Note: the PDK is modified. The flow below ran on ASAP7 with modified .lib files, in which the cells' delays, pin capacitances and power were randomly rescaled. The results are therefore not those of the original ASAP7. The other PDK files (.lef, .gds, wire RC) are unchanged.

==> config.mk <==
export PLATFORM = asap7
export DESIGN_NAME = legv8_instr_encoder
export DESIGN_NICKNAME = d
export VERILOG_FILES = /design/src/rtl/legv8_pkg.sv /design/src/rtl/legv8_field_packer.sv /design/src/rtl/legv8_instr_encoder.sv
export SDC_FILE = /design/constraint.sdc
export NUM_CORES = 1
export LEC_CHECK = 0
export BC_NLDM_LIB_FILES = /design/modified/asap7sc7p5t_AO_RVT_FF_nldm_211120.lib /design/modified/asap7sc7p5t_INVBUF_RVT_FF_nldm_220122.lib /design/modified/asap7sc7p5t_OA_RVT_FF_nldm_211120.lib /design/modified/asap7sc7p5t_SIMPLE_RVT_FF_nldm_211120.lib /design/modified/asap7sc7p5t_SEQ_RVT_FF_nldm_220123.lib
export BUFFER_PORTS_ARGS = -buffer_cell BUFx2_ASAP7_75t_R
export CAP_MARGIN = 40
export CORE_MARGIN = 0.5
export CORE_UTILIZATION = 55
export CORNER = BC
export CTS_CLUSTER_DIAMETER = 5
export CTS_CLUSTER_SIZE = 20
export DETAILED_ROUTE_END_ITERATION = 10
export PLACE_DENSITY = 0.87
export SLEW_MARGIN = 20
export SYNTH_ARGS = -nofsm -noshare
export SYNTH_HDL_FRONTEND = slang
export SYNTH_SLANG_ARGS = --single-unit
==> constraint.sdc <==
# times in ps, capacitances in fF
create_clock -name clock -period 670 [get_ports clock]
set_input_delay 67 -clock clock [delete_from_list [all_inputs] [get_ports clock]]
set_output_delay 67 -clock clock [all_outputs]
set_load 2 [all_outputs]
==> src/rtl/legv8_pkg.sv <==
// Shared LEGv8 encoder definitions: op enum, opcodes, field widths, FSM states.
// LEGV8_LI64_EN adds the EXPAND state used by the LI64 pseudo-op.
package legv8_pkg;

    typedef enum logic [4:0] {
        OP_ADD, OP_SUB, OP_AND, OP_ORR, OP_EOR,
        OP_ADDI, OP_SUBI, OP_ANDI, OP_ORRI,
        OP_LDUR, OP_STUR,
        OP_B, OP_BL, OP_CBZ, OP_CBNZ, OP_BCOND, OP_BR,
        OP_MOVZ, OP_MOVK, OP_LI64
    } op_e;

    localparam logic [10:0] OPC_ADD  = 11'h458;
    localparam logic [10:0] OPC_SUB  = 11'h658;
    localparam logic [10:0] OPC_AND  = 11'h450;
    localparam logic [10:0] OPC_ORR  = 11'h550;
    localparam logic [10:0] OPC_EOR  = 11'h650;
    localparam logic [10:0] OPC_LDUR = 11'h7C2;
    localparam logic [10:0] OPC_STUR = 11'h7C0;
    localparam logic [10:0] OPC_BR   = 11'h6B0;
    localparam logic [9:0]  OPC_ADDI = 10'h244;
    localparam logic [9:0]  OPC_SUBI = 10'h344;
    localparam logic [9:0]  OPC_ANDI = 10'h248;
    localparam logic [9:0]  OPC_ORRI = 10'h2C8;
    localparam logic [5:0]  OPC_B    = 6'h05;
    localparam logic [5:0]  OPC_BL   = 6'h25;
    localparam logic [7:0]  OPC_CBZ  = 8'hB4;
    localparam logic [7:0]  OPC_CBNZ = 8'hB5;
    localparam logic [7:0]  OPC_BCND = 8'h54;
    localparam logic [8:0]  OPC_MOVZ = 9'h1A5;
    localparam logic [8:0]  OPC_MOVK = 9'h1E5;

    localparam int unsigned IMM12_W = 12;
    localparam int unsigned ADDR9_W = 9;
    localparam int unsigned IMM19_W = 19;
    localparam int unsigned IMM26_W = 26;
    localparam int unsigned IMM16_W = 16;

    typedef logic [1:0] state_t;
    localparam state_t ST_IDLE   = 2'd0;
    localparam state_t ST_EMIT   = 2'd1;
`ifdef LEGV8_LI64_EN
    localparam state_t ST_EXPAND = 2'd2;
`endif

    // True when value, read as a signed 64-bit number, fits a width-bit two's-complement field.
    function automatic logic fits_signed(input logic [63:0] value, input int unsigned width);
        logic signed [63:0] lim;
        lim = 64'sd1 <<< (width - 1);
        return ($signed(value) >= -lim) && ($signed(value) < lim);
    endfunction

endpackage

==> src/rtl/legv8_field_packer.sv <==
// Combinational LEGv8 word packer with range checking.
// LI64 packs as its leading MOVZ only when LEGV8_LI64_EN is defined; otherwise it is illegal.
module legv8_field_packer
    import legv8_pkg::*;
(
    input  logic [4:0]  op_i,
    input  logic [4:0]  rd_i,
    input  logic [4:0]  rn_i,
    input  logic [4:0]  rm_i,
    input  logic [63:0] imm_i,
    input  logic [3:0]  cond_i,
    input  logic [1:0]  hw_i,
    output logic [31:0] word_o,
    output logic        illegal_o
);

    always_comb begin
        word_o    = '0;
        illegal_o = 1'b0;
        case (op_i)
            OP_ADD:  word_o = {OPC_ADD, rm_i, 6'd0, rn_i, rd_i};
            OP_SUB:  word_o = {OPC_SUB, rm_i, 6'd0, rn_i, rd_i};
            OP_AND:  word_o = {OPC_AND, rm_i, 6'd0, rn_i, rd_i};
            OP_ORR:  word_o = {OPC_ORR, rm_i, 6'd0, rn_i, rd_i};
            OP_EOR:  word_o = {OPC_EOR, rm_i, 6'd0, rn_i, rd_i};
            OP_ADDI, OP_SUBI, OP_ANDI, OP_ORRI: begin
                illegal_o = |imm_i[63:IMM12_W];
                case (op_i)
                    OP_ADDI: word_o = {OPC_ADDI, imm_i[IMM12_W-1:0], rn_i, rd_i};
                    OP_SUBI: word_o = {OPC_SUBI, imm_i[IMM12_W-1:0], rn_i, rd_i};
                    OP_ANDI: word_o = {OPC_ANDI, imm_i[IMM12_W-1:0], rn_i, rd_i};
                    default: word_o = {OPC_ORRI, imm_i[IMM12_W-1:0], rn_i, rd_i};
                endcase
            end
            OP_LDUR: begin
                illegal_o = !fits_signed(imm_i, ADDR9_W);
                word_o    = {OPC_LDUR, imm_i[ADDR9_W-1:0], 2'b00, rn_i, rd_i};
            end
            OP_STUR: begin
                illegal_o = !fits_signed(imm_i, ADDR9_W);
                word_o    = {OPC_STUR, imm_i[ADDR9_W-1:0], 2'b00, rn_i, rd_i};
            end
            OP_B, OP_BL: begin
                illegal_o = !fits_signed(imm_i, IMM26_W);
                word_o    = {(op_i == OP_BL) ? OPC_BL : OPC_B, imm_i[IMM26_W-1:0]};
            end
            OP_CBZ, OP_CBNZ: begin
                illegal_o = !fits_signed(imm_i, IMM19_W);
                word_o    = {(op_i == OP_CBNZ) ? OPC_CBNZ : OPC_CBZ, imm_i[IMM19_W-1:0], rd_i};
            end
            OP_BCOND: begin
                illegal_o = !fits_signed(imm_i, IMM19_W);
                word_o    = {OPC_BCND, imm_i[IMM19_W-1:0], 1'b0, cond_i};
            end
            OP_BR:   word_o = {OPC_BR, 5'b11111, 6'd0, rn_i, 5'd0};
            OP_MOVZ: begin
                illegal_o = |imm_i[63:IMM16_W];
                word_o    = {OPC_MOVZ, hw_i, imm_i[IMM16_W-1:0], rd_i};
            end
            OP_MOVK: begin
                illegal_o = |imm_i[63:IMM16_W];
                word_o    = {OPC_MOVK, hw_i, imm_i[IMM16_W-1:0], rd_i};
            end
`ifdef LEGV8_LI64_EN
            // Any 64-bit constant is legal; only its low chunk goes into this first word.
            OP_LI64: word_o = {OPC_MOVZ, 2'b00, imm_i[IMM16_W-1:0], rd_i};
`endif
            default: illegal_o = 1'b1;
        endcase
    end

endmodule

==> src/rtl/legv8_instr_encoder.sv <==
// Request-driven LEGv8 instruction encoder that streams words into instruction memory.
// Define LEGV8_LI64_EN to enable the four-word LI64 expansion.
module legv8_instr_encoder
    import legv8_pkg::*;
#(
    parameter int          ADDR_W    = 8,
    parameter int unsigned BASE_ADDR = 0
) (
    input  logic              clock,
    input  logic              reset,
    input  logic              req_valid,
    output logic              req_ready,
    input  logic [4:0]        req_op,
    input  logic [4:0]        req_rd,
    input  logic [4:0]        req_rn,
    input  logic [4:0]        req_rm,
    input  logic [63:0]       req_imm,
    input  logic [3:0]        req_cond,
    output logic              wr_en,
    input  logic              wr_ready,
    output logic [ADDR_W-1:0] wr_addr,
    output logic [31:0]       wr_data,
    output logic              err,
    output logic              wrapped
);

    state_t            state_q, state_d;
    logic [ADDR_W-1:0] wr_addr_q;
    logic [31:0]       wr_data_q;
    logic              err_q, wrapped_q;
    logic              req_xfer, wr_xfer, load_first, load_next;
    logic [4:0]        pk_op, pk_rd;
    logic [1:0]        pk_hw;
    logic [63:0]       pk_imm;
    logic [31:0]       pk_word;
    logic              pk_illegal;
`ifdef LEGV8_LI64_EN
    logic              li64_q;
    logic [1:0]        cnt_q, cnt_nxt;
    logic [47:0]       imm_hi_q;
    logic [4:0]        rd_q;
    logic [15:0]       chunk;
`endif

    assign req_ready = (state_q == ST_IDLE);
    assign wr_en     = (state_q != ST_IDLE);
    assign wr_addr   = wr_addr_q;
    assign wr_data   = wr_data_q;
    assign err       = err_q;
    assign wrapped   = wrapped_q;
    assign req_xfer  = req_valid && req_ready;
    assign wr_xfer   = wr_en && wr_ready;

    // Outside IDLE the packer precomputes the next MOVK of an LI64 sequence.
    always_comb begin
        pk_op  = req_op;
        pk_rd  = req_rd;
        pk_hw  = req_rm[1:0];
        pk_imm = req_imm;
`ifdef LEGV8_LI64_EN
        cnt_nxt = cnt_q + 2'd1;
        case (cnt_nxt)
            2'd1:    chunk = imm_hi_q[15:0];
            2'd2:    chunk = imm_hi_q[31:16];
            default: chunk = imm_hi_q[47:32];
        endcase
        if (!req_ready) begin
            pk_op  = OP_MOVK;
            pk_rd  = rd_q;
            pk_hw  = cnt_nxt;
            pk_imm = {48'd0, chunk};
        end
`endif
    end

    legv8_field_packer u_packer (
        .op_i      (pk_op),
        .rd_i      (pk_rd),
        .rn_i      (req_rn),
        .rm_i      (req_rm),
        .imm_i     (pk_imm),
        .cond_i    (req_cond),
        .hw_i      (pk_hw),
        .word_o    (pk_word),
        .illegal_o (pk_illegal)
    );

    always_comb begin
        state_d = state_q;
        case (state_q)
            ST_IDLE: if (req_xfer && !pk_illegal) state_d = ST_EMIT;
            ST_EMIT: begin
                if (wr_xfer) begin
`ifdef LEGV8_LI64_EN
                    state_d = li64_q ? ST_EXPAND : ST_IDLE;
`else
                    state_d = ST_IDLE;
`endif
                end
            end
`ifdef LEGV8_LI64_EN
            ST_EXPAND: if (wr_xfer && (cnt_q == 2'd3)) state_d = ST_IDLE;
`endif
            default: state_d = ST_IDLE;
        endcase
    end

    assign load_first = req_xfer && !pk_illegal;
    assign load_next  = wr_xfer && (state_d != ST_IDLE);

    always_ff @(posedge clock) begin
        if (reset) begin
            state_q   <= ST_IDLE;
            wr_addr_q <= ADDR_W'(BASE_ADDR);
            wr_data_q <= '0;
            err_q     <= 1'b0;
            wrapped_q <= 1'b0;
        end else begin
            state_q <= state_d;
            err_q   <= req_xfer && pk_illegal;
            if (load_first || load_next) wr_data_q <= pk_word;
            if (wr_xfer) begin
                wr_addr_q <= wr_addr_q + ADDR_W'(1);
                if (&wr_addr_q) wrapped_q <= 1'b1;
            end
        end
    end

`ifdef LEGV8_LI64_EN
    always_ff @(posedge clock) begin
        if (reset) begin
            li64_q   <= 1'b0;
            cnt_q    <= 2'd0;
            imm_hi_q <= '0;
            rd_q     <= '0;
        end else if (load_first) begin
            li64_q   <= (req_op == OP_LI64);
            cnt_q    <= 2'd0;
            imm_hi_q <= req_imm[63:16];
            rd_q     <= req_rd;
        end else if (load_next) begin
            cnt_q <= cnt_nxt;
        end
    end
`endif

endmodule

==> asap7_excerpts/config.mk <==
# Excerpt of asap7/config.mk
# A value set with ?= is a default, which the design's own settings replace.
export DONT_USE_CELLS          = *x1p*_ASAP7* *xp*_ASAP7*
export DONT_USE_CELLS          += SDF* ICG*
export IO_PLACER_H             ?= M4
export IO_PLACER_V             ?= M5
export PLACE_DENSITY ?= 0.60
export MIN_ROUTING_LAYER       ?= M2
export MIN_CLK_ROUTING_LAYER   ?= M4
export MAX_ROUTING_LAYER       ?= M7
==> asap7_excerpts/tech.lef <==
# Excerpt of asap7/lef/asap7_tech_1x_201209.lef
LAYER M2
  TYPE ROUTING ;
  DIRECTION HORIZONTAL ;
  WIDTH 0.018 ;
  PITCH 0.045 0.036 ;
END M2
LAYER M3
  TYPE ROUTING ;
  DIRECTION VERTICAL ;
  PITCH 0.036 ;
  WIDTH 0.018 ;
END M3
LAYER M4
  TYPE ROUTING ;
  DIRECTION HORIZONTAL ;
  PITCH 0.048 ;
  WIDTH 0.024 ;
END M4
LAYER M5
  TYPE ROUTING ;
  DIRECTION VERTICAL ;
  PITCH 0.048 ;
  WIDTH 0.024 ;
END M5
LAYER M6
  TYPE ROUTING ;
  DIRECTION HORIZONTAL ;
  PITCH 0.064 ;
  WIDTH 0.032 ;
END M6
LAYER M7
  TYPE ROUTING ;
  DIRECTION VERTICAL ;
  PITCH 0.064 ;
  WIDTH 0.032 ;
  TYPE ROUTING ;
  DIRECTION VERTICAL ;
END M7
# Excerpt of asap7/lef/asap7sc7p5t_28_R_1x_220121a.lef
SITE asap7sc7p5t
  CLASS CORE ;
  SIZE 0.054 BY 0.270 ;
END asap7sc7p5t
==> asap7_excerpts/setRC.tcl <==
# Excerpt of asap7/setRC.tcl
# kohm/um and fF/um, for estimates until the routed wires are extracted.
set_layer_rc -layer M2 -resistance 4.62311E-02 -capacitance 1.84542E-01
set_layer_rc -layer M3 -resistance 3.63251E-02 -capacitance 1.53955E-01
set_layer_rc -layer M4 -resistance 2.03083E-02 -capacitance 1.89434E-01
set_layer_rc -layer M5 -resistance 1.93005E-02 -capacitance 1.71593E-01
set_layer_rc -layer M6 -resistance 1.18619E-02 -capacitance 1.76146E-01
set_layer_rc -layer M7 -resistance 1.25311E-02 -capacitance 1.47030E-01
set_wire_rc -signal -resistance 3.23151E-02 -capacitance 1.73323E-01
set_wire_rc -clock -resistance 5.13971E-02 -capacitance 1.44549E-01
==> asap7_excerpts/modified/cells.lib <==
/* modified .lib: these are not the original PDK's values */
/* An excerpt, not the whole library; the values are the modified ones that the flow read. Cells:
   for some kinds of gate, the type with the most total area after synthesis of run 1. Some cells of
   the worst setup path after synthesis of run 1 are included. Some of that path's arcs have their
   delay table, with only the index points near the path's slews and loads. Where several tables fit
   an arc's edges, the slowest sets its delay; tables that set no delay on this path are left out.
   Further tables are examples, with their first few index points only. All files have the units and
   conditions of the first. Other cells, attributes and tables are omitted. */
/* /design/modified/asap7sc7p5t_AO_RVT_FF_nldm_211120.lib (modified) */
library (asap7sc7p5t_AO_RVT_FF_nldm_211120) {
  delay_model : table_lookup;
  capacitive_load_unit (1,ff);
  leakage_power_unit : "1pW";
  time_unit : "1ps";
  voltage_unit : "1V";
  nom_voltage : 0.77;
  lu_table_template (delay_template_7x7_x1) {
    variable_1 : input_net_transition;
    variable_2 : total_output_net_capacitance;
  }
  power_lut_template (power_template_7x7_x1) {
    variable_1 : input_transition_time;
    variable_2 : total_output_net_capacitance;
  }
  cell (AO21x1_ASAP7_75t_R) {
    area : 0.08748;
    leakage_power () {
      value : 50.8494;
    }
    pin (Y) {
      direction : output;
      function : "(A1 * A2) + (B)";
      max_capacitance : 46.08;
      timing () {
        related_pin : "A1";
        timing_sense : positive_unate;
        timing_type : combinational;
        cell_rise (delay_template_7x7_x1) {
          index_1 ("20, 40");
          index_2 ("0.72, 1.44, 2.88");
          values ( \
            "14.7787, 17.1173, 21.2622", \
            "16.8082, 19.1762, 23.3717" \
          );
        }
      }
      internal_power () {
        related_pin : "B";
        when : "(!A1 * !A2)";
        rise_power (power_template_7x7_x1) {
          index_1 ("5, 10, 20");
          index_2 ("0.72, 1.44, 2.88");
          values ( \
            "0.132037, 0.138248, 0.143635", \
            "0.125697, 0.130808, 0.136384", \
            "0.121985, 0.126618, 0.132506" \
          );
        }
      }
    }
    pin (A1) {
      direction : input;
      capacitance : 0.719209;
    }
    pin (A2) {
      direction : input;
      capacitance : 0.735641;
    }
    pin (B) {
      direction : input;
      capacitance : 0.735977;
    }
  }
}
/* /design/modified/asap7sc7p5t_INVBUF_RVT_FF_nldm_220122.lib (modified) */
library (asap7sc7p5t_INVBUF_RVT_FF_nldm_211120) {
  lu_table_template (delay_template_7x7_x1) {
    variable_1 : input_net_transition;
    variable_2 : total_output_net_capacitance;
  }
  cell (BUFx2_ASAP7_75t_R) {
    area : 0.0729;
    leakage_power () {
      value : 57.4059;
    }
    pin (Y) {
      direction : output;
      function : "A";
      max_capacitance : 92.16;
      timing () {
        related_pin : "A";
        timing_sense : positive_unate;
        timing_type : combinational;
        cell_rise (delay_template_7x7_x1) {
          index_1 ("10, 20");
          index_2 ("2.88, 5.76, 11.52, 23.04");
          values ( \
            "14.3464, 17.8755, 24.5479, 37.6635", \
            "16.6842, 20.2043, 26.8758, 40.0007" \
          );
        }
      }
    }
    pin (A) {
      direction : input;
      capacitance : 0.767466;
    }
  }
  cell (BUFx3_ASAP7_75t_R) {
    area : 0.08748;
    pin (Y) {
      direction : output;
      function : "A";
      max_capacitance : 92.16;
      timing () {
        related_pin : "A";
        timing_sense : positive_unate;
        timing_type : combinational;
        cell_rise (delay_template_7x7_x1) {
          index_1 ("5, 10, 20, 40");
          index_2 ("5.76, 11.52");
          values ( \
            "13.9049, 18.4756", \
            "15.1914, 19.7555", \
            "17.5392, 22.0663", \
            "20.692, 25.2985" \
          );
        }
      }
    }
    pin (A) {
      direction : input;
      capacitance : 0.922372;
    }
  }
  cell (INVx1_ASAP7_75t_R) {
    area : 0.04374;
    leakage_power () {
      value : 21.2005;
    }
    pin (Y) {
      direction : output;
      function : "!A";
      max_capacitance : 46.08;
      timing () {
        related_pin : "A";
        timing_sense : negative_unate;
        timing_type : combinational;
        cell_rise (delay_template_7x7_x1) {
          index_1 ("5, 10, 20");
          index_2 ("0.72, 1.44, 2.88");
          values ( \
            "4.47881, 6.18182, 9.51658", \
            "5.75337, 7.632, 10.9517", \
            "7.55712, 10.0525, 13.9846" \
          );
        }
      }
    }
    pin (A) {
      direction : input;
      capacitance : 0.704227;
    }
  }
}
/* /design/modified/asap7sc7p5t_OA_RVT_FF_nldm_211120.lib (modified) */
library (asap7sc7p5t_OA_RVT_FF_nldm_211120) {
  lu_table_template (delay_template_7x7_x1) {
    variable_1 : input_net_transition;
    variable_2 : total_output_net_capacitance;
  }
  cell (OA211x2_ASAP7_75t_R) {
    area : 0.11664;
    leakage_power () {
      value : 81.3038;
    }
    pin (Y) {
      direction : output;
      function : "(A1 * B * C) + (A2 * B * C)";
      max_capacitance : 92.16;
    }
    pin (A1) {
      direction : input;
      capacitance : 0.698104;
    }
    pin (A2) {
      direction : input;
      capacitance : 0.735841;
    }
    pin (B) {
      direction : input;
      capacitance : 0.563752;
    }
    pin (C) {
      direction : input;
      capacitance : 0.576967;
    }
  }
  cell (OA33x2_ASAP7_75t_R) {
    area : 0.1458;
    pin (Y) {
      direction : output;
      function : "(A1 * B1) + (A1 * B2) + (A1 * B3) + (A2 * B1) + (A2 * B2) + (A2 * B3) + (A3 * B1) + (A3 * B2) + (A3 * B3)";
      max_capacitance : 92.16;
      timing () {
        related_pin : "A1";
        timing_sense : positive_unate;
        timing_type : combinational;
        when : "(!A2 * !A3 * B1 * !B2 * !B3)";
        cell_rise (delay_template_7x7_x1) {
          index_1 ("10, 20, 40");
          index_2 ("2.88, 5.76, 11.52");
          values ( \
            "19.2736, 22.9575, 29.5404", \
            "20.8842, 24.561, 31.1366", \
            "23.6616, 27.3641, 33.968" \
          );
        }
      }
    }
    pin (A1) {
      direction : input;
      capacitance : 0.746305;
    }
    pin (A2) {
      direction : input;
      capacitance : 0.708735;
    }
    pin (A3) {
      direction : input;
      capacitance : 0.791469;
    }
    pin (B1) {
      direction : input;
      capacitance : 0.79056;
    }
    pin (B2) {
      direction : input;
      capacitance : 0.765501;
    }
    pin (B3) {
      direction : input;
      capacitance : 0.83706;
    }
  }
}
/* /design/modified/asap7sc7p5t_SIMPLE_RVT_FF_nldm_211120.lib (modified) */
library (asap7sc7p5t_SIMPLE_RVT_FF_nldm_250407) {
  lu_table_template (delay_template_7x7) {
    variable_1 : input_net_transition;
    variable_2 : total_output_net_capacitance;
  }
  power_lut_template (power_template_7x7) {
    variable_1 : input_transition_time;
    variable_2 : total_output_net_capacitance;
  }
  cell (AND3x1_ASAP7_75t_R) {
    area : 0.08748;
    pin (Y) {
      direction : output;
      function : "(A * B * C)";
      max_capacitance : 46.08;
      timing () {
        related_pin : "B";
        timing_sense : positive_unate;
        timing_type : combinational;
        cell_rise (delay_template_7x7) {
          index_1 ("20, 40");
          index_2 ("0.72, 1.44");
          values ( \
            "26.8236, 30.4013", \
            "30.5229, 34.1971" \
          );
        }
      }
    }
    pin (A) {
      direction : input;
      capacitance : 0.712121;
    }
    pin (B) {
      direction : input;
      capacitance : 0.667567;
    }
    pin (C) {
      direction : input;
      capacitance : 0.703505;
    }
  }
  cell (AND4x1_ASAP7_75t_R) {
    area : 0.10206;
    cell_leakage_power : 48.0707;
    leakage_power () {
      value : 48.0707;
    }
    pin (Y) {
      direction : output;
      function : "(A * B * C * D)";
      max_capacitance : 46.08;
      internal_power () {
        related_pin : "D";
        rise_power (power_template_7x7) {
          index_1 ("5, 10");
          index_2 ("0.72, 1.44, 2.88");
          values ( \
            "0.469486, 0.478379, 0.493053", \
            "0.457419, 0.466143, 0.480224" \
          );
        }
      }
    }
    pin (A) {
      direction : input;
      capacitance : 0.716773;
    }
    pin (B) {
      direction : input;
      capacitance : 0.669106;
    }
    pin (C) {
      direction : input;
      capacitance : 0.667201;
    }
    pin (D) {
      direction : input;
      capacitance : 0.686761;
    }
  }
  cell (AND4x2_ASAP7_75t_R) {
    area : 0.11664;
    pin (Y) {
      direction : output;
      function : "(A * B * C * D)";
      max_capacitance : 92.16;
      timing () {
        related_pin : "A";
        timing_sense : positive_unate;
        timing_type : combinational;
        cell_rise (delay_template_7x7) {
          index_1 ("10, 20");
          index_2 ("1.44, 2.88, 5.76");
          values ( \
            "34.2752, 38.7584, 46.0545", \
            "37.8878, 42.3623, 49.6458" \
          );
        }
      }
    }
    pin (A) {
      direction : input;
      capacitance : 0.715964;
    }
    pin (B) {
      direction : input;
      capacitance : 0.66887;
    }
    pin (C) {
      direction : input;
      capacitance : 0.66639;
    }
    pin (D) {
      direction : input;
      capacitance : 0.685717;
    }
  }
  cell (AND5x2_ASAP7_75t_R) {
    area : 0.2916;
    pin (Y) {
      direction : output;
      function : "(A * B * C * D * E)";
      max_capacitance : 368.64;
      timing () {
        related_pin : "E";
        timing_sense : positive_unate;
        timing_type : combinational;
        cell_rise (delay_template_7x7) {
          index_1 ("10, 20, 40");
          index_2 ("5.76, 11.52, 23.04");
          values ( \
            "50.3031, 62.7567, 84.8956", \
            "51.9916, 64.4448, 86.5978", \
            "54.406, 66.8824, 89.0686" \
          );
        }
      }
    }
    pin (A) {
      direction : input;
      capacitance : 1.18443;
    }
    pin (B) {
      direction : input;
      capacitance : 1.13207;
    }
    pin (C) {
      direction : input;
      capacitance : 1.16673;
    }
    pin (D) {
      direction : input;
      capacitance : 1.13043;
    }
    pin (E) {
      direction : input;
      capacitance : 1.11765;
    }
  }
  cell (NAND2x1_ASAP7_75t_R) {
    area : 0.08748;
    cell_leakage_power : 51.8462;
    leakage_power () {
      value : 51.8462;
    }
    pin (Y) {
      direction : output;
      function : "(!A) + (!B)";
      max_capacitance : 46.08;
      timing () {
        related_pin : "A";
        timing_sense : negative_unate;
        timing_type : combinational;
        cell_rise (delay_template_7x7) {
          index_1 ("5, 10, 20");
          index_2 ("0.72, 1.44, 2.88");
          values ( \
            "10.2365, 12.8795, 18.0171", \
            "12.4001, 15.0588, 20.2314", \
            "16.2285, 19.392, 24.7685" \
          );
        }
      }
    }
    pin (A) {
      direction : input;
      capacitance : 1.26241;
    }
    pin (B) {
      direction : input;
      capacitance : 1.26424;
    }
  }
  cell (NOR2x1_ASAP7_75t_R) {
    area : 0.08748;
    cell_leakage_power : 44.4967;
    leakage_power () {
      value : 44.4967;
    }
    pin (Y) {
      direction : output;
      function : "(!A * !B)";
      max_capacitance : 46.08;
      timing () {
        related_pin : "A";
        timing_sense : negative_unate;
        timing_type : combinational;
        cell_rise (delay_template_7x7) {
          index_1 ("5, 10");
          index_2 ("0.72, 1.44");
          values ( \
            "7.41358, 9.47765", \
            "8.74522, 10.8752" \
          );
        }
      }
    }
    pin (A) {
      direction : input;
      capacitance : 1.19838;
    }
    pin (B) {
      direction : input;
      capacitance : 1.21461;
    }
  }
  cell (OR3x1_ASAP7_75t_R) {
    area : 0.08748;
    cell_leakage_power : 79.3593;
    leakage_power () {
      value : 79.3593;
    }
    pin (Y) {
      direction : output;
      function : "(A) + (B) + (C)";
      max_capacitance : 46.08;
      timing () {
        related_pin : "A";
        timing_sense : positive_unate;
        timing_type : combinational;
        cell_rise (delay_template_7x7) {
          index_1 ("5, 10");
          index_2 ("0.72, 1.44, 2.88");
          values ( \
            "8.88712, 10.7388, 14.2096", \
            "10.1391, 11.9931, 15.4705" \
          );
        }
      }
    }
    pin (A) {
      direction : input;
      capacitance : 0.882488;
    }
    pin (B) {
      direction : input;
      capacitance : 0.827802;
    }
    pin (C) {
      direction : input;
      capacitance : 0.872462;
    }
  }
  cell (XNOR2x2_ASAP7_75t_R) {
    area : 0.16038;
    cell_leakage_power : 129.667;
    leakage_power () {
      value : 129.667;
    }
    pin (Y) {
      direction : output;
      function : "(A * B) + (!A * !B)";
      max_capacitance : 92.16;
      timing () {
        related_pin : "A";
        timing_sense : non_unate;
        timing_type : combinational;
        cell_rise (delay_template_7x7) {
          index_1 ("5, 10, 20");
          index_2 ("1.44, 2.88, 5.76");
          values ( \
            "22.3941, 24.8429, 29.2394", \
            "23.642, 26.0966, 30.4886", \
            "25.8259, 28.2774, 32.6808" \
          );
        }
      }
    }
    pin (A) {
      direction : input;
      capacitance : 1.14717;
    }
    pin (B) {
      direction : input;
      capacitance : 1.0752;
    }
  }
}
/* /design/modified/asap7sc7p5t_SEQ_RVT_FF_nldm_220123.lib (modified) */
library (asap7sc7p5t_SEQ_RVT_FF_nldm_220123) {
  lu_table_template (delay_template_7x7) {
    variable_1 : input_net_transition;
    variable_2 : total_output_net_capacitance;
  }
  power_lut_template (passive_power_template_7x1) {
    variable_1 : input_transition_time;
  }
  cell (DFFHQNx1_ASAP7_75t_R) {
    area : 0.2916;
    leakage_power () {
      value : 100.968;
    }
    pin (QN) {
      direction : output;
      function : "IQN";
      max_capacitance : 46.08;
      timing () {
        related_pin : "CLK";
        timing_sense : non_unate;
        timing_type : rising_edge;
        cell_rise (delay_template_7x7) {
          index_1 ("5, 10");
          index_2 ("0.72, 1.44");
          values ( \
            "33.4174, 36.7153", \
            "34.9745, 38.2331" \
          );
        }
      }
    }
    pin (CLK) {
      direction : input;
      capacitance : 0.574211;
      internal_power () {
        when : "(!D * !QN)";
        fall_power (passive_power_template_7x1) {
          index_1 ("5, 10");
          values ( \
            "1.08761, 1.07883" \
          );
        }
      }
    }
    pin (D) {
      direction : input;
      capacitance : 0.683485;
    }
    ff (IQN,IQNN) {
      clocked_on : "CLK";
      next_state : "!D";
    }
  }
}
# results with the modified .lib
=== Use of the excerpt's cells after synthesis of run 1 ===
{| class="wikitable"
|+ Instances and area
! cell type !! number !! area (sq um)
|-
| DFFHQNx1 || 43 || 12.539
|-
| AO21x1 || 33 || 2.887
|-
| AND4x1 || 27 || 2.756
|-
| INVx1 || 52 || 2.274
|-
| OR3x1 || 22 || 1.925
|-
| AND3x1 || 21 || 1.837
|-
| OA211x2 || 14 || 1.633
|-
| BUFx2 || 20 || 1.458
|-
| NOR2x1 || 16 || 1.400
|-
| NAND2x1 || 9 || 0.787
|-
| XNOR2x2 || 4 || 0.642
|-
| AND5x2 || 1 || 0.292
|-
| BUFx3 || 3 || 0.262
|-
| OA33x2 || 1 || 0.146
|-
| AND4x2 || 1 || 0.117
|-
| types not in the excerpt (26) || 123 || 16.023
|-
| total || 390 || 46.977
|}

=== Worst setup path after synthesis of run 1, arc by arc ===
No wires, ideal clock.

* Path kind: input to register
* Input arrival: 67.0 ps

{| class="wikitable"
|+ Arcs
! cell type !! timing arc !! transitions !! slew at the input (ps) !! output load (fF) !! cell delay (ps)
|-
| AND4x1 || D to Y || rise to rise || 0.0 || 1.12 || 30.9
|-
| AND5x2 || E to Y || rise to rise || 17.5 || 1.43 || 42.2
|-
| AND4x2 || A to Y || rise to rise || 16.7 || 2.93 || 41.3
|-
| AND3x1 || B to Y || rise to rise || 22.9 || 0.75 || 27.5
|-
| OA33x2 || A1 to Y || rise to rise || 13.1 || 4.15 || 21.4
|-
| BUFx3 || A to Y || rise to rise || 14.0 || 7.49 || 17.5
|-
| BUFx2 || A to Y || rise to rise || 15.6 || 7.19 || 20.8
|-
| AO21x1 || A1 to Y || rise to rise || 20.9 || 0.56 || 14.4
|-
| OA211x2 || B to Y || rise to rise || 7.4 || 0.68 || 15.4
|}

* Data arrival time: 298.3 ps
* Required time: 655.1 ps
* Slack: 356.8 ps

# results with the modified .lib
==> results of run 1 <==
[flip-flops by register name, indices dropped and copies added, names as in the netlist]
| name | count |
|---|---|
| wr_addr | 8 |
| state_q | 1 |
| wrapped | 1 |
| wr_data | 32 |
| err | 1 |
[through the flow]
step	utilization (%)	instance area, um^2	power, uW
2_1_floorplan	-	47.0	235
3_3_place_gp	67.2	56.7	265
3_5_place_dp	67.8	57.1	267
4_1_cts	68.6	57.8	326
5_1_grt	68.6	57.8	333
6_report	68.6	57.8	327
[logic make-up (layout without fill, tap and decap cells)]
family	after synthesis	in the layout
DFF	43	43
and+or+nand+nor	138	138
buffers and inverters	77	197
AOI/OAI and AO/OA	127	127
xor gates and xnor gates	5	5
[power groups by stage]
stage,sequential [uW],clock [uW],combinational [uW]
final,160,64.9,102
after CTS,160,64.9,102
after detailed placement,166,0,101
after global placement,166,0,99.4
after floorplan,165,0,70.2
after global routing,160,67.5,105
[cells in the mapped netlist (all sizes together) (3+ instances only)]
| cell | number |
|---|---|
| AO222 | 11 |
| AO21 | 33 |
| AOI22 | 5 |
| OR3 | 22 |
| DFFHQN | 43 |
| AOI21 | 5 |
| OA21 | 11 |
| OA211 | 14 |
| AND4 | 28 |
| BUF | 25 |
| OR2 | 8 |
| AO22 | 11 |
| OAI21 | 14 |
| NOR2 | 16 |
| AND2 | 10 |
| AO221 | 4 |
| NAND2 | 10 |
| OR4 | 9 |
| AOI211 | 10 |
| XNOR2 | 4 |
| NAND3 | 3 |
| AO32 | 4 |
| INV | 52 |
| OR5 | 6 |
| AND3 | 22 |
[area by class of cell]
type | count | area (um^2)
multi-input cells | 270 | 30.0
flip-flops and latches | 43 | 12.5
well taps | 68 | 1.98
clock buffers | 7 | 0.685
fillers | 463 | 26.5
inverters | 52 | 2.27
repair buffers | 138 | 10.3
[cell usage in the layout, fill, tap and decap left out, types with 4 or more instances in the layout]
cell,synthesis,layout
AO222x2,11,11
OR3x1,22,22
DFFHQNx1,43,43
OR2x2,8,8
NAND2x1,9,9
OA21x2,11,11
AND2x2,9,9
AND4x1,27,27
AND3x1,21,21
BUFx2,20,140
AO221x1,4,4
NOR2x1,16,16
XNOR2x2,4,4
OAI21x1,14,14
INVx1,52,52
OR4x1,9,9
BUFx6f,1,4
OR5x1,6,6
AOI211x1,10,10
AO22x1,11,11
AOI21x1,5,5
OA211x2,14,14
AOI22x1,5,5
AO21x1,33,33
[critical path, delay by kind of cell]
family / cells / cell delay, ps
AND/OR/NAND/NOR: 3 / 149
buffers and inverters: 2 / 52
AO/OA/AOI/OAI: 3 / 120
[metal layers]
metal	up-vias	track usage, %	wire [um]
M6	0	0	2
M7	-	0	0
M5	2	3.37	44
M4	72	3.49	172
M2	2248	30.8	380
M3	423	26.9	544
M1	1705	-	-
[worst min-delay path by stage]
stage / end / slack [ps] / cells past startpoint
2_1_floorplan: wr_data[23] / 40 / 1
3_3_place_gp: wr_data[27] / 41 / 1
3_5_place_dp: wr_data[7] / 41 / 1
4_1_cts: wr_data[23] / 42 / 1
5_1_grt: err / 43 / 2
6_report: wr_data[8] / 43 / 1
==> impl_metrics.csv, run 1 <==
group,metric,value,unit
placement,dp_cells,571,
worst_setup_path,end_kind,"flip-flop",
power_and_ir_drop,clkPwrFrac,19.9,%
power_and_ir_drop,p_leak,0.0258,uW
grt,grt.total_usage,13.3,%
placement,port_buffers,135,
synth,synthAdderAreaFrac,0,%
route,route.detailed.drc,0,
worst_setup_path,reg2reg_to,"wr_data[29]",
route,wl,1140,um
worst_setup_path,path_cells,"BUFx2, INVx1, AND2x2, OA21x2, NOR2x1, OA33x2, NAND2x2, AOI211x1",
route,vias,4450,
power_and_ir_drop,power.density,5650,nW/um^2
final_layout,area_delta_synth_final,23.0,%
route,drtIter0Drc,131,
synth,async_reset_ff_share,0,%
synth,synth_comb_area_leader,"compound AO/OA/AOI/OAI gates",
worst_hold_path,hold_class,"flip-flop to flip-flop",
floorplan,die_y,10.2,um
worst_setup_path,reg2reg_slack,407,ps
floorplan,die_area,105,um^2
worst_setup_path,critPathMaxFanout,30,
worst_setup_path,cp_slowest_stage_delay,97,ps
power_and_ir_drop,p_int,242,uW
worst_setup_path,required,700,ps
grt,grt_max_degree,31,
sta,setup_tns,0,ps
sta,hold_ws,42.6,ps
floorplan,fp.dieW,10.2,um
worst_setup_path,r2r_start,"state_q[0]",
synth,netlist_area,47.0,um^2
synth,yosysWarnings,1,
worst_setup_path,reg2reg_depth,4,
clock_network,cts-resized-gates,0,
final_layout,drive_gt1_share,41.6,%
clock_network,cts_buffers,5,
route,drt_pre_antenna_iters,5,
synth,yosysTopAreaCellShare,26.7,%
synth,synth-seq-cells,43,
final_layout,nets,602,
route,routed_via_density,7.70,
worst_hold_path,hp-start,"wr_data[8]",
worst_setup_path,startpoint,"req_op[4]",
clock_network,clock_path_buffers,2,
floorplan,pin_count,136,
worst_setup_path,start_kind,"input pin",
clock_network,clkTransAtPathRegs,25,ps
worst_setup_path,criticalPathCategory,"input pin to flip-flop",
power_and_ir_drop,p_comb_share,31.2,%
route,ant_nets,0,
power_and_ir_drop,p_sw_share,26.1,%
final_layout,instances_no_fill,578,
synth,synth-xor-area-share,1.71,%
synth,synthCells,390,
synth,synth_nets,482,
power_and_ir_drop,switchingPower,85.1,uW
synth,yosysTopAreaCell,"DFFHQNx1",
run_status,status,"complete, no violations",
sta,final.setup.worst_slack,278,ps
clock_network,tritoncts,"built",
grt,grt_overflow,0,
synth,synth.area.top_cells,"DFFHQNx1 27%, AO21x1 6.1%, AND4x1 5.9%",
clock_network,ctsHoldBuffers,0,
sta,worst_pin_slew,145,ps
power_and_ir_drop,ir_drop,1.48,mV
job,drv_cap,0,
final_layout,n_antenna_cell,0,
sta,setup_violations,0,
sta,finalClockSkew,2.54,ps
floorplan,rows,34,
grt,grt_pass1_wl,1780,um
sta,min_period_over_period,58.5,%
worst_setup_path,cp_slowest_cell,"NAND2x2",
clock_network,cts.sinks,43,
sta,fmax,2550,MHz
sta,relSlewSlack,54.8,%
synth,synth_top_flop_cell,"DFFHQNx1",
placement,hpwl,925,um
worst_setup_path,worstPathArrival,422,ps
grt,grt_pass1_vias,4026,
sta,slew_viol_final,0,
floorplan,start_util,55.7,%
synth,yosysSeqAreaShare,26.7,%
synth,syn_avg_cell_area,0.120,um^2
synth,synth_compound_area_share,33.4,%
clock_network,htree_levels,2,
sta,period_minus_slack,392,ps
sta,final_hold_viol_count,0,
clock_network,clockRootBuffer,"BUFx2",
synth,synthSimpleGateAreaFrac,28.8,%
clock_network,clock_latency,36,ps
route,post_drt_wl_per_cell,1.98,um
power_and_ir_drop,p_seq_share,48.9,%
clock_network,postCtsSetupRepairBufs,0,
worst_setup_path,worstSetupEndpoint,"wr_data[29]",
synth,synthDistinctLibCells,41,
floorplan,coreArea,84.3,um^2
sta,rsz0062_at_grt,"no",
placement,globalplace.congestion,0.590,
placement,place_ws,262,ps
Note: power is estimated with default switching activity, not from simulation.
==> inputs of run 2 (changes only) <==
--- a/config.mk
+++ b/config.mk
@@ -9,12 +9,12 @@
 export BUFFER_PORTS_ARGS = -buffer_cell BUFx2_ASAP7_75t_R
 export CAP_MARGIN = 40
 export CORE_MARGIN = 0.5
-export CORE_UTILIZATION = 55
+export CORE_UTILIZATION = 46
 export CORNER = BC
 export CTS_CLUSTER_DIAMETER = 5
 export CTS_CLUSTER_SIZE = 20
 export DETAILED_ROUTE_END_ITERATION = 10
-export PLACE_DENSITY = 0.87
+export PLACE_DENSITY = 0.78
 export SLEW_MARGIN = 20
 export SYNTH_ARGS = -nofsm -noshare
 export SYNTH_HDL_FRONTEND = slang
==> constraint.sdc (replaced) <==
# times in ps, capacitances in fF
create_clock -name clock -period 340 [get_ports clock]
set_input_delay 34 -clock clock [delete_from_list [all_inputs] [get_ports clock]]
set_output_delay 34 -clock clock [all_outputs]
set_load 2 [all_outputs]
# results with the modified .lib
==> run 2 against run 1 <==
Against the previous run:
- utilization down 11 points
- sequential share of layout area down 0.18 points
- setup slack got worse by 210 ps
- sequential power up 97%
- critical endpoint unchanged
- power grew 95%
- worst hold slack got worse by 33 ps
- design area grew 0.83%
- largest power group unchanged
==> impl_metrics.csv, run 2 (same netlist as run 1, synthesis figures left out) <==
group,metric,value,unit
route,ant_nets,0,
sta,hold_ws,10.0,ps
sta,final_hold_viol_count,0,
worst_setup_path,start_kind,"input pin",
grt,grt_pass1_wl,1870,um
route,routed_via_density,7.38,
power_and_ir_drop,power.density,10900,nW/um^2
worst_setup_path,reg2reg_depth,6,
power_and_ir_drop,p_seq_share,49.5,%
grt,grt_max_degree,27,
sta,finalClockSkew,3.27,ps
floorplan,die_y,11.1,um
floorplan,fp.dieW,11.1,um
clock_network,cts.sinks,43,
clock_network,ctsHoldBuffers,0,
sta,min_period_over_period,79.6,%
sta,setup_tns,0,ps
placement,dp_cells,583,
final_layout,layout_commonest_cell,"BUFx2",
power_and_ir_drop,p_int,462,uW
sta,fmax,3700,MHz
sta,worst_pin_slew,106,ps
power_and_ir_drop,clkPwrFrac,18.5,%
worst_setup_path,worstPathArrival,302,ps
clock_network,postCtsSetupRepairBufs,0,
worst_hold_path,hp-start,"req_valid",
floorplan,die_area,123,um^2
placement,port_buffers,135,
sta,rsz0062_at_grt,"no",
worst_hold_path,hold-path-endpoint,"err",
power_and_ir_drop,p_sw_share,27.3,%
final_layout,nets,608,
worst_setup_path,cp_slowest_stage_delay,39,ps
power_and_ir_drop,p_leak,0.0260,uW
route,post_drt_wl_per_cell,1.98,um
worst_setup_path,criticalPathCategory,"input pin to flip-flop",
final_layout,largest_reg_flops,32,
final_layout,instances_no_fill,591,
route,route.detailed.drc,0,
floorplan,start_util,46.8,%
worst_setup_path,path_cells,"BUFx2, XOR2x2, AND3x1, AO21x1, NOR3x1, OA21x2, NAND2x2, BUFx3, AOI211x1",
worst_setup_path,end_kind,"flip-flop",
clock_network,tritoncts,"built",
floorplan,coreArea,100,um^2
power_and_ir_drop,p_comb_share,31.9,%
clock_network,cts-resized-gates,0,
placement,globalplace.congestion,0.580,
grt,grt_overflow,0,
final_layout,regArea,12.5,um^2
run_status,status,"complete, no violations",
grt,grt_pass1_vias,4136,
final_layout,layout_common_cells,"140 x BUFx2, 53 x INVx1, 43 x DFFHQNx1",
grt,grt.total_usage,11.5,%
route,vias,4362,
worst_hold_path,worstHoldPathCells,2,
floorplan,rows,37,
worst_setup_path,required,372,ps
power_and_ir_drop,ir_drop,4.46,mV
route,drt_pre_antenna_iters,4,
job,drv_cap,0,
sta,relSlewSlack,67.0,%
clock_network,cts_buffers,5,
clock_network,clockRootBuffer,"BUFx2",
worst_setup_path,cp_slowest_cell,"XOR2x2",
floorplan,pin_count,136,
worst_setup_path,r2r_start,"state_q[0]",
clock_network,clock_path_buffers,2,
sta,slew_viol_final,0,
final_layout,area_delta_synth_final,24.1,%
route,drtIter0Drc,145,
sta,period_minus_slack,271,ps
final_layout,drive_gt1_share,42.2,%
worst_setup_path,path_buf_inv,2,
worst_setup_path,critPathMaxFanout,26,
clock_network,clkTransAtPathRegs,27,ps
sta,setup_violations,0,
worst_setup_path,reg2reg_to,"wr_addr[7]",
clock_network,htree_levels,2,
final_layout,multi_input_area,30.0,um^2
worst_setup_path,reg2reg_slack,114,ps
final_layout,n_antenna_cell,0,
worst_setup_path,crit_family,"compound AO/OA/AOI/OAI gates",
clock_network,clock_latency,37,ps
final_layout,fillCellCount,549,
placement,hpwl,965,um
worst_hold_path,hold_class,"input pin to flip-flop",
route,wl,1170,um
power_and_ir_drop,switchingPower,174,uW
-- run 2: cell count changes in the layout (fill, tap and decap cells not counted), sizes merged --
cell	before	now
BUF	145	150
INV	52	54
-- run 2: final cells by class --
type,count,area share (%)
clock buffers,6,0.876
well taps,74,3.70
multi-input cells,270,51.5
clock inverters,2,0.225
repair buffers,144,18.2
inverters,52,3.90
flip-flops and latches,43,21.5
-- run 2: routing by layer --
layer	global-route usage [%]	part of all wire, %	wire length (um)
M3	22.4	46	534
M5	3.17	4.3	50
M6	0	0	0
M2	26.9	35	412
M4	3.59	15	171
M7	0	0	0
-- run 2: worst max path at each step --
stage	slack, ps	endpoint	startpoint	cells past startpoint
floorplan	60	wr_data[19]	req_imm[60]	9
global placement	30	wr_data[26]	req_imm[60]	9
detailed placement	28	wr_data[26]	req_imm[60]	9
CTS	72	wr_data[26]	req_imm[60]	9
global route	66	wr_data[29]	req_op[1]	9
finish	69	wr_data[29]	req_op[1]	9
-- run 2: per-stage QoR --
step | utilization, % | power (uW) | instance area (um^2) | setup slack, ps
2_1_floorplan | - | 464 | 47.0 | 59.8
3_3_place_gp | 57.4 | 527 | 57.6 | 29.9
3_5_place_dp | 57.4 | 528 | 57.6 | 28.1
4_1_cts | 58.1 | 636 | 58.3 | 71.6
5_1_grt | 58.1 | 648 | 58.3 | 66.1
6_report | 58.1 | 636 | 58.3 | 69.4
-- run 2: power groups by stage --
stage,combinational (uW),sequential (uW),clock [uW]
detailed placement,202,326,0
CTS,202,315,118
finish,203,315,118
global route,209,316,123
global placement,201,326,0
floorplan,138,326,0
==> inputs of run 3 (changes only) <==
--- a/config.mk
+++ b/config.mk
@@ -5,16 +5,17 @@
 export SDC_FILE = /design/constraint.sdc
 export NUM_CORES = 1
 export LEC_CHECK = 0
+export ABC_AREA = 1
 export BC_NLDM_LIB_FILES = /design/modified/asap7sc7p5t_AO_RVT_FF_nldm_211120.lib /design/modified/asap7sc7p5t_INVBUF_RVT_FF_nldm_220122.lib /design/modified/asap7sc7p5t_OA_RVT_FF_nldm_211120.lib /design/modified/asap7sc7p5t_SIMPLE_RVT_FF_nldm_211120.lib /design/modified/asap7sc7p5t_SEQ_RVT_FF_nldm_220123.lib
 export BUFFER_PORTS_ARGS = -buffer_cell BUFx2_ASAP7_75t_R
 export CAP_MARGIN = 40
 export CORE_MARGIN = 0.5
-export CORE_UTILIZATION = 46
+export CORE_UTILIZATION = 48
 export CORNER = BC
 export CTS_CLUSTER_DIAMETER = 5
 export CTS_CLUSTER_SIZE = 20
 export DETAILED_ROUTE_END_ITERATION = 10
-export PLACE_DENSITY = 0.78
+export PLACE_DENSITY = 0.79
 export SLEW_MARGIN = 20
 export SYNTH_ARGS = -nofsm -noshare
 export SYNTH_HDL_FRONTEND = slang
==> constraint.sdc (replaced) <==
# times in ps, capacitances in fF
create_clock -name clock -period 240 [get_ports clock]
set_input_delay 24 -clock clock [delete_from_list [all_inputs] [get_ports clock]]
set_output_delay 24 -clock clock [all_outputs]
set_load 2 [all_outputs]
# results with the modified .lib
==> run 3 against run 2 <==
Against the previous run:
- global-route usage is 0.34 points lower
- clock-buffer cell count did not move
- register-to-register slack got worse by 120 ps
- first-iteration DRC count decreased by 49%
- worst hold slack worse by 8.4 ps
- synthesized area rose by 19%
- the run now ends with setup timing unresolved
- power grew 73%
- critical path depth is 3 higher
- flip-flop and latch count stayed put
- synthesized cell count is 25% higher
- non-clock buffer count up 40
- highest routed layer unchanged
==> impl_metrics.csv, run 3 <==
group,metric,value,unit
final_layout,layout_common_cells,"136 x BUFx2, 67 x INVx1, 67 x NOR2x1",
power_and_ir_drop,power.density,15400,nW/um^2
synth,netlist_area,55.8,um^2
sta,setup_violations,1,
route,routed_via_density,6.55,
run_status,status,"complete, but fails checks",
power_and_ir_drop,p_leak,0.0327,uW
synth,yosysTopAreaCellShare,22.5,%
placement,globalplace.congestion,0.605,
floorplan,die_area,139,um^2
power_and_ir_drop,ir_drop,7.80,mV
worst_setup_path,crit_family,"simple AND/OR/NAND/NOR gates",
worst_hold_path,hold_class,"input pin to flip-flop",
final_layout,instances_no_fill,737,
synth,synthDistinctLibCells,34,
worst_setup_path,cp_slowest_cell,"DFFHQNx1",
sta,min_period_over_period,103,%
route,wl_m3,611,um
placement,hpwl,1080,um
worst_setup_path,end_kind,"flip-flop",
grt,grt_max_degree,33,
floorplan,start_util,49.5,%
floorplan,pin_count,136,
grt,grt_pass1_vias,4747,
grt,grt.total_usage,11.2,%
sta,finalClockSkew,2.21,ps
synth,synth_nets,581,
placement,place_area,70.3,um^2
sta,period_minus_slack,246,ps
route,ant_nets,0,
worst_setup_path,cp_slowest_stage_delay,43,ps
clock_network,clockRootBuffer,"BUFx4",
sta,hold_ws,1.66,ps
sta,slew_viol_final,0,
worst_setup_path,path_buf_inv,3,
synth,yosysWarnings,1,
route,m2_length,437,um
clock_network,cts.sinks,43,
synth,synthCells,489,
route,wl,1240,um
synth,syn_avg_cell_area,0.114,um^2
route,route.detailed.drc,0,
placement,dp_cells,727,
synth,synth-seq-cells,43,
sta,rsz0062_at_grt,"yes",
worst_setup_path,reg2reg_slack,-6,ps
synth,synth_top_flop_cell,"DFFHQNx1",
clock_network,clock_path_buffers,2,
worst_setup_path,start_kind,"flip-flop",
synth,synth_common_cells,"68 x INVx1, 68 x NOR2x1, 54 x NAND2x1",
route,drt_pre_antenna_iters,4,
final_layout,nets,750,
clock_network,clock_latency,38,ps
worst_setup_path,required,271,ps
route,vias,4830,
route,drtIter0Drc,74,
clock_network,htree_levels,2,
floorplan,coreArea,113,um^2
final_layout,largest_reg_flops,32,
synth,async_reset_ff_share,0,%
final_layout,area_delta_synth_final,28.0,%
placement,port_buffers,135,
floorplan,fp.dieW,11.8,um
clock_network,tritoncts,"built",
sta,final.setup.worst_slack,-6.20,ps
synth,yosysSeqAreaShare,22.5,%
worst_setup_path,criticalPathCategory,"flip-flop to flip-flop",
job,drv_cap,0,
worst_setup_path,worstPathArrival,277,ps
power_and_ir_drop,total_power,1100,uW
worst_setup_path,path_cells,"NOR2x1, AND2x4, NAND2x2, NOR2x1, INVx2, NOR2x2, NAND2x2, INVx2, NAND2x2, NOR2x1, INVx1, AND3x2",
grt,grt_pass1_wl,2030,um
clock_network,cts_buffers,5,
final_layout,n_antenna_cell,0,
sta,worst_pin_slew,102,ps
final_layout,drive_gt1_share,39.8,%
sta,final_hold_viol_count,0,
clock_network,clkTransAtPathRegs,17,ps
sta,fmax,4060,MHz
route,wl_m4,128,um
final_layout,layout_commonest_cell,"BUFx2",
worst_setup_path,critPathMaxFanout,3,
synth,synth.area.top_cells,"DFFHQNx1 22%, NOR2x1 11%, NOR2x2 8.6%",
final_layout,finish.instance_area,71.4,um^2
synth,yosysTopAreaCell,"DFFHQNx1",
floorplan,rows,39,
run_status,failed_checks,"setup timing",
route,post_drt_wl_per_cell,1.68,um
floorplan,die_y,11.8,um
grt,grt_overflow,0,
sta,relSlewSlack,68.2,%
==> run 3: cell types whose count changed in the layout (fill, tap and decap cells not counted), sizes merged, moves of 10 or more <==
cell    change
AND3       -13
INV        +21
AND4       -26
OAI21      +21
BUF        +40
AO221      +10
NOR2       +85
AOI21      +31
AOI211     -10
OR3        -11
AO222      -11
OA211      -13
NAND2      +46
==> run 3: power breakdown <==
group          switching [uW]  total [uW]  internal, uW
Clock                     101         197          96.7
Sequential               5.92         456           450
Combinational             235         449           213
Total                     342        1100           760
==> run 3: cell families after synthesis <==
| logic type | count (synthesis) | share of synthesized area (%) |
|---|---|---|
| flops | 43 | 22.5 |
| simple gates | 214 | 39.0 |
| buf+inv | 95 | 9.99 |
| compound gates | 137 | 28.6 |
==> run 3: timing repair <==
action	4_1_cts	5_1_grt
pin swaps	1	5
hold buffers	1	0
setup endpoints to repair	3	3
setup buffers	0	1
hold endpoints to repair	1	0
gates resized for setup	0	3
==> run 3: final cells by class <==
class,instances,area [um^2]
Inverter,73,3.32
Timing Repair Buffer,184,14.5
Multi-Input combinational cell,351,38.0
Tap cell,78,2.27
Clock buffer,6,0.656
Sequential cell,43,12.5
Fill cell,636,41.2
Clock inverter,2,0.131
==> run 3: through the flow <==
stage               setup TNS (ps)  util, %  setup WS (ps)
global route                 -39.2     63.4          -18.3
detailed placement            -178     62.5          -8.36
floorplan                    -24.0        -          -11.6
CTS                          -3.99     63.2          -3.74
finish                       -6.20     63.4          -6.20
global placement              -131     62.5          -5.87
==> run 3: worst paths after layout <==
kind              startpoint         end  cells after the start
hold reg to reg      wrapped     wrapped                      2
hold / removal         reset         err                      2
setup / recovery  state_q[0]  wr_addr[6]                     12
setup reg to reg  state_q[0]  wr_addr[6]                     12
==> run 3: worst reg2reg max path, delay by kind of cell, from the launching register on <==
kind | cells | stage delay [ps]
AND/OR/NAND/NOR | 9 | 165
buffers and inverters | 3 | 31
flip-flops | 1 | 43
==> run 3: layer usage <==
metal  GRT usage, %  share of wire (%)  up-vias
M1                -                  -     1957
M2             24.7                 35     2421
M3             23.3                 49      354
M4             2.55                 10       98
M5             3.75                4.9        0
M6                0                  0        0
M7                0                  0        -
